## src/rtl/param_dump_tx.sv

```systemverilog
// UART 8N1 read-back of the parameter RAM: HEADER, RAM[0..NUM_BYTES-1], then an 8-bit checksum.
// The checksum is the sum of the data bytes only; the header is not included.
//
// state | meaning
// IDLE  | line high, waiting for dump_req
// START | start bit (low) of the current byte
// DATA  | eight data bits, LSB first
// STOP  | stop bit (high); next byte loaded on its last clk
module param_dump_tx #(
    parameter int          CLK_HZ    = 50_000_000,
    parameter int          BAUD      = 9600,
    parameter int          NUM_BYTES = 10,
    parameter logic [7:0]  HEADER    = 8'hA5
) (
    input  logic       clk,
    input  logic       reset_n,
    input  logic       dump_req,
    output logic [7:0] rd_addr,
    input  logic [7:0] rd_data,
    output logic       tx_out,
    output logic       busy,
    output logic       done
);

    localparam int CLKS_PER_BIT = CLK_HZ / BAUD;
    localparam int TW           = $clog2(CLKS_PER_BIT);
    localparam logic [TW-1:0] BIT_LAST  = TW'(CLKS_PER_BIT - 1);
    localparam logic [8:0]    N_DATA    = 9'(NUM_BYTES);
    localparam logic [8:0]    LAST_IDX  = 9'(NUM_BYTES + 1);

    typedef enum logic [1:0] {IDLE, START, DATA, STOP} state_t;

    state_t        state;
    logic [TW-1:0] timer;
    logic [2:0]    bit_idx;
    logic [8:0]    byte_idx;
    logic [7:0]    shreg;
    logic [7:0]    chk;

    always_ff @(posedge clk or negedge reset_n) begin
        if (!reset_n) begin
            state    <= IDLE;
            timer    <= '0;
            bit_idx  <= '0;
            byte_idx <= '0;
            shreg    <= '0;
            chk      <= '0;
            rd_addr  <= '0;
            tx_out   <= 1'b1;
            busy     <= 1'b0;
            done     <= 1'b0;
        end else begin
            done <= 1'b0;
            case (state)
                IDLE: begin
                    tx_out <= 1'b1;
                    if (dump_req) begin
                        state    <= START;
                        tx_out   <= 1'b0;
                        busy     <= 1'b1;
                        timer    <= BIT_LAST;
                        shreg    <= HEADER;
                        byte_idx <= '0;
                        chk      <= '0;
                        rd_addr  <= '0;
                    end
                end
                START: begin
                    if (timer == '0) begin
                        state   <= DATA;
                        timer   <= BIT_LAST;
                        bit_idx <= '0;
                        tx_out  <= shreg[0];
                        shreg   <= {1'b0, shreg[7:1]};
                    end else begin
                        timer <= timer - 1'b1;
                    end
                end
                DATA: begin
                    if (timer == '0) begin
                        timer <= BIT_LAST;
                        if (bit_idx == 3'd7) begin
                            state  <= STOP;
                            tx_out <= 1'b1;
                        end else begin
                            bit_idx <= bit_idx + 1'b1;
                            tx_out  <= shreg[0];
                            shreg   <= {1'b0, shreg[7:1]};
                        end
                    end else begin
                        timer <= timer - 1'b1;
                    end
                end
                STOP: begin
                    if (timer == '0) begin
                        if (byte_idx == LAST_IDX) begin
                            state <= IDLE;
                            busy  <= 1'b0;
                            done  <= 1'b1;
                        end else begin
                            // rd_data was addressed a full byte time ago, so it is settled here
                            state    <= START;
                            tx_out   <= 1'b0;
                            timer    <= BIT_LAST;
                            byte_idx <= byte_idx + 1'b1;
                            if (byte_idx < N_DATA) begin
                                shreg <= rd_data;
                                chk   <= chk + rd_data;
                            end else begin
                                shreg <= chk;
                            end
                            if ((byte_idx + 9'd1) < N_DATA)
                                rd_addr <= rd_addr + 1'b1;
                        end
                    end else begin
                        timer <= timer - 1'b1;
                    end
                end
                default: state <= IDLE;
            endcase
        end
    end

endmodule

```

## config.mk

```make
export PLATFORM = asap7
export DESIGN_NAME = param_dump_tx
export DESIGN_NICKNAME = d
export VERILOG_FILES = /design/src/rtl/param_dump_tx.sv
export SDC_FILE = /design/constraint.sdc
export NUM_CORES = 1
export LEC_CHECK = 0
export BUFFER_PORTS_ARGS = -buffer_cell BUFx3_ASAP7_75t_R
export CAP_MARGIN = 20
export CORE_MARGIN = 1
export CORE_UTILIZATION = 45
export CORNER = BC
export CTS_CLUSTER_DIAMETER = 50
export CTS_CLUSTER_SIZE = 16
export DETAILED_ROUTE_END_ITERATION = 10
export GPL_TIMING_DRIVEN = 0
export PLACE_DENSITY = 0.7
export SETUP_SLACK_MARGIN = 15.0
export SLEW_MARGIN = 5
export SYNTH_ARGS = -nofsm -noshare
export SYNTH_HDL_FRONTEND = slang
export SYNTH_SLANG_ARGS = --single-unit
```

## constraint.sdc

```tcl
# times in ps, capacitances in fF
create_clock -name clk -period 300 [get_ports clk]
set_input_delay 45 -clock clk [delete_from_list [all_inputs] [get_ports clk]]
set_output_delay 45 -clock clk [all_outputs]
set_load 1 [all_outputs]
```

Yosys cells after proc, flatten, opt, wreduce, memory -nomap -nowiden
Cells that the tools add are included.
{"block": "word_totals", "out_inout_bits": 11, "elab_cells": 98, "register_bits": 54, "inputBits": 11}
{"block": "op_classes", "n_reduce_logical": 14, "muxes": 51, "n_eq_ne": 16, "n_lt_le_gt_ge": 2, "n_addsub": 5}
{"operator": "two-way mux 8 bit", "count": 14}
{"operator": "two-way mux 13 bit", "count": 4}
{"operator": "case mux 13 bit (3 select lines)", "count": 1}
{"operator": "case mux 8 bit (2 select lines)", "count": 2}
{"operator": "case mux 8 bit (4 select lines)", "count": 1}
{"operator": "two-way mux 9 bit", "count": 3}
{"operator": "!= test 2 bit, second input constant", "count": 10}
{"operator": "< comparator 9 x 4 -> 1 bit, second input constant", "count": 2}
{"operator": "case mux 9 bit (2 select lines)", "count": 1}
{"operator": "AND reduction 4 bit", "count": 4}
{"operator": "AND reduction 5 bit", "count": 3}
{"operator": "logical NOT 13 bit", "count": 1}
{"operator": "two-way mux 1 bit", "count": 13}
{"operator": "subtractor 13 x 1 -> 13 bit, second input constant", "count": 1}
{"operator": "two-way mux 2 bit", "count": 5}
{"operator": "adder 9 x 1 -> 9 bit, second input constant", "count": 1}
{"operator": "== test 9 x 4 -> 1 bit, second input constant", "count": 1}
{"operator": "two-way mux 3 bit", "count": 3}
{"operator": "adder 8 x 1 -> 8 bit, second input constant", "count": 1}
{"operator": "adder 8 bit", "count": 1}
{"operator": "case mux 2 bit (4 select lines)", "count": 1}
{"operator": "case mux 3 bit (2 select lines)", "count": 1}
{"operator": "AND reduction 6 bit", "count": 1}
{"operator": "== test 2 bit, second input constant", "count": 2}
{"operator": "10 further kinds", "count": 11}

Depth between registers and ports, before layout
{"block": "logic_depth", "depth_word": 6, "ltp_mapped": 11, "ltp_nobuf": 11}

Worst setup path after synthesis
Ideal clock, no wire load.
{"block": "synth_path", "kind": "reg-to-reg", "from": "register timer[0]", "to": "register rd_addr[4]", "setup_ps": 15.2, "stages_incl_launch_ff": 11, "synth_period_minus_slack_ps": 269.1, "n_path_buf": 3, "arrival_time_ps": 253.9, "t_required_ps": 284.8, "slack_ps": 30.9, "path_cell_list": "DFFASRHQNx1 > AND5x2 > AND5x2 > OA22x2 > OA21x2 > BUFx6f > AND3x1 > BUFx6f > BUFx12f > NAND2x1 > OAI21x1"}
{"block": "synth_between", "elab_chain_len": 3}
{"element": "from (decl)", "line_no": "34", "source": "logic [TW-1:0] timer;"}
{"element": "from (signal assigned)", "line_no": "76", "source": "timer <= timer - 1'b1;"}
{"element": "from (signal assigned)", "line_no": "91", "source": "timer <= timer - 1'b1;"}
{"element": "from (signal assigned)", "line_no": "116", "source": "timer <= timer - 1'b1;"}
{"element": "logical NOT 13 bit", "line_no": "95", "source": "if (timer == '0) begin"}
{"element": "!= test 2 bit (no source line)"}
{"element": "AND reduction 5 bit (no source line)"}
{"element": "to (signal assigned)", "line_no": "113", "source": "rd_addr <= rd_addr + 1'b1;"}
{"element": "to (decl)", "line_no": "18", "source": "output logic [7:0] rd_addr,"}
No other way between the ends.
A chain may end at the register's enable or synchronous reset.

Final worst setup path
{"block": "layout_path", "from": "register chk[1]", "to": "register chk[6]"}
{"block": "layout_between", "elab_chain_len": 5}
{"element": "from (decl)", "line_no": "38", "source": "logic [7:0] chk;"}
{"element": "from (signal assigned)", "line_no": "108", "source": "chk <= chk + rd_data;"}
{"element": "adder 8 bit", "line_no": "108"}
{"element": "two-way mux 8 bit", "line_no": "106", "source": "if (byte_idx < N_DATA) begin"}
{"element": "two-way mux 8 bit", "line_no": "96", "source": "if (byte_idx == LAST_IDX) begin"}
{"element": "two-way mux 8 bit", "line_no": "95"}
{"element": "case mux 8 bit (2 select lines)", "line_no": "54", "source": "case (state)"}
No other way between the ends. The select of a mux whose other input is x is not followed.

==> impl_metrics.yaml <==
status:
  status: "completed"
synth:
  synthSimpleGateAreaFrac_pct: 21.64
  synth_top_area_cell: "DFFASRHQNx1"
  syn_inst: 395
  ys_ff_latch: 54
  yosys.cell_types.count: 35
  synthTopCellsByCount: "DFFASRHQNx1 (54), AO21x1 (49), INVx1 (41), NAND2x1 (27), OAI21x1 (24)"
  synth_ff_type: "DFFASRHQNx1"
  syn_area_um2: 53.77
  synthArstFlopShare_pct: 100.0
  ys_seq_area_share_pct: 38.07
  synth.most_common_cell: "DFFASRHQNx1"
  synth_compound_area_share_pct: 28.34
  synth_warnings: 1
  yosysTopAreaCellShare_pct: 38.07
  synth_comb_area_leader: "compound AO/OA/AOI/OAI gates"
  syn_area_per_cell_um2: 0.1361
  synth_xor_area_share_pct: 3.579
  synth_adder_area_share_pct: 1.491
  yosys-top-cells-area: "DFFASRHQNx1 (38%), AO21x1 (8.0%), OAI21x1 (5.2%), NAND2x1 (4.4%), OA211x2 (3.7%)"
sta:
  slew_headroom_pct: 58.31
  setup_viol: 0
  maxSlewViolCount: 0
  fmax_mhz: 3622
  rsz0062_at_grt: "false"
  min_period_over_period_pct: 92.02
  finClkSkew_ps: 5.043
  fin_tns_setup_ps: 0
  tightest_slew_ps: 133.4
  finalHoldViolCount: 0
  period_needed_ps: 276.1
finish:
  nFillCells: 639
  area_growth_pct: 15.27
  nNetsFinal: 497
  seqCellArea_um2: 20.47
  stdcell_area_um2: 61.98
  drive_above_1_share_pct: 27.01
  diodes: 0
  multi_input_area_um2: 29.61
placed_design:
  numPortBuffers: 20
  dp_hpwl_um: 731.1
  placedInstanceArea_um2: 60.17
  place.gp.congestion: 0.4917
clock_tree:
  postCtsHoldBufs: 0
  clock-sinks: 54
  clk_pin_slew_ps: 24
  numCtsBuffers: 5
  clkLatencyLatePin_ps: 48
  cts.htree.levels: 2
  clock_tree.buffer_depth: 2
  cts_root_buffer: "BUFx4"
  cts_tree: "built"
die:
  rows: 40
  chipHeight_um: 12.93
  start_util_pct: 45.87
  dieArea_um2: 167.2
  die_w_um: 12.93
  core_um2: 117.2
  ios: 22
grt:
  grt_pass1_wl_um: 1715
  use_m3_pct: 16.07
  grtUsagem4_pct: 1.419
  gr-max-usage-layer: "M2"
  grt_usage_pct: 7.725
  gr-total-overflow: 0
  grt_use_m2_pct: 18.39
  grt_max_degree: 55
  grt_pass1_vias: 3728
worst_setup_path:
  critical_path.startpoint_type: "flip-flop"
  worst_setup_path_end_kind: "flip-flop"
  crit_path_max_fanout: 5
  cp.required_ps: 336
  cp.arrival_ps: 312
  path_class: "flip-flop to flip-flop"
detailed_routing:
  ant_nets: 0
  wl_per_cell_um: 1.819
  wl_um: 1028
  drc: 0
  drtIter0Drc: 172
  viasPerCell: 7.218
  drt-pass1-iter-count: 2
  route.vias.total: 4078
power_and_ir_drop:
  p_per_area_nw_per_um2: 9899
  power_w: 0.0006135
  cellLeakagePower_nw: 33.80
  ir_worst_vdd_mv: 5.721
run:
  maxCapViolations: 0
hold_path:
  hold_class: "primary input to async pin"
worst max-delay path, cell delays in order (launching register included):
cell         delay (ps)
DFFASRHQNx1          58
INVx1                13
AO22x2               27
AND2x2               18
MAJx2                21
FAx1                 24
MAJx2                23
MAJx2                18
XNOR2x2              26
AO21x1               16
NAND2x1               8
AO21x1               14
repair_timing:
| item | 4_1_cts | 5_1_grt |
|---|---|---|
| resized for setup | 0 | 1 |
| setup endpoints to repair | 3 | 9 |
| pin swaps | 0 | 1 |
| setup buffers | 2 | 7 |
| hold endpoints to repair | 0 | 0 |
area by class of cell:
cell class / instances / area share [%]
Multi-Input combinational cell: 278 / 47.78
Sequential cell: 54 / 33.03
Timing Repair Buffer: 29 / 4.093
Tie cell: 54 / 3.811
Tap cell: 80 / 3.764
Buffer: 21 / 3.011
Inverter: 41 / 2.893
Clock buffer: 5 / 0.8233
Clock inverter: 3 / 0.7998
state kept, by name, indices dropped and copies added, names as in the netlist:
signal and cells:
bit_idx 3, busy 1, byte_idx 9, chk 8, done 1, rd_addr 8, shreg 8, state 2
timer 13, tx_out 1
stage by stage:
stage	setup WS, ps	hold WS, ps	cells	utilization, %
floorplan	30.90	19.21	448	-
finish	23.93	16.07	565	52.87
global route	17.70	19.80	565	52.87
detailed placement	14.48	39.24	548	51.33
CTS	15.14	19.97	558	52.34
global placement	16.50	39.31	548	51.33
cell usage in the layout (no fill, tap or decap), types with 3 or more instances in the layout:
cell type / Yosys / routed
AND2x2: 19 / 19
AND3x1: 17 / 17
AND4x1: 11 / 11
AND5x1: 6 / 6
AO21x1: 49 / 49
AO221x1: 7 / 7
AO32x1: 10 / 10
AOI21x1: 14 / 14
BUFx2: 18 / 18
BUFx3: 0 / 29
BUFx4: 0 / 5
DFFASRHQNx1: 54 / 54
INVx1: 41 / 41
MAJx2: 3 / 3
NAND2x1: 27 / 27
NOR2x1: 14 / 14
OA211x2: 17 / 17
OA21x2: 12 / 12
OAI21x1: 24 / 24
OR2x2: 4 / 4
OR3x1: 11 / 11
OR4x1: 5 / 5
OR5x1: 3 / 3
TIEHIx1: 1 / 54
XNOR2x2: 8 / 8
XOR2x2: 4 / 4
report_power, final:
| group | total, W | internal (W) | leakage (nW) | switching (W) |
|---|---|---|---|---|
| logic | 0.000177 | 0.000100 | 27.2 | 0.0000767 |
| registers | 0.000287 | 0.000246 | 5.95 | 0.0000410 |
| clock network | 0.000149 | 0.0000483 | 0.605 | 0.000101 |
per-layer routing:
| layer | vias to the layer above | part of all wire, % | wire (µm) |
|---|---|---|---|
| M3 | 201 | 51 | 529 |
| M1 | 1537 | - | - |
| M2 | 2318 | 39 | 401 |
| M6 | 0 | 0 | 0 |
| M7 | - | 0 | 0 |
| M4 | 22 | 7.3 | 75 |
| M5 | 0 | 2.1 | 22 |
worst paths after layout:
check | from | to | slack, ps | depth (start not counted)
setup / recovery | chk[1] | chk[6] | 24 | 11
hold / removal | reset_n | shreg[4] | 16 | 1
setup reg to reg | chk[1] | chk[6] | 24 | 11
hold reg to reg | busy | busy | 39 | 1
max in group asynchronous | reset_n | tx_out | 232 | 1
min in group clk | rd_data[0] | chk[0] | 21 | 3
logic make-up (layout without fill, tap and decap cells):
family,count (synthesis),count (layout)
adders and majority gates,5,5
xor gates and xnor gates,12,12
AOI/OAI and AO/OA,140,140
DFF,54,54
other,1,54
and+or+nand+nor,121,121
buffers and inverters,62,99
No activity file was read; power rests on OpenSTA's default activity.
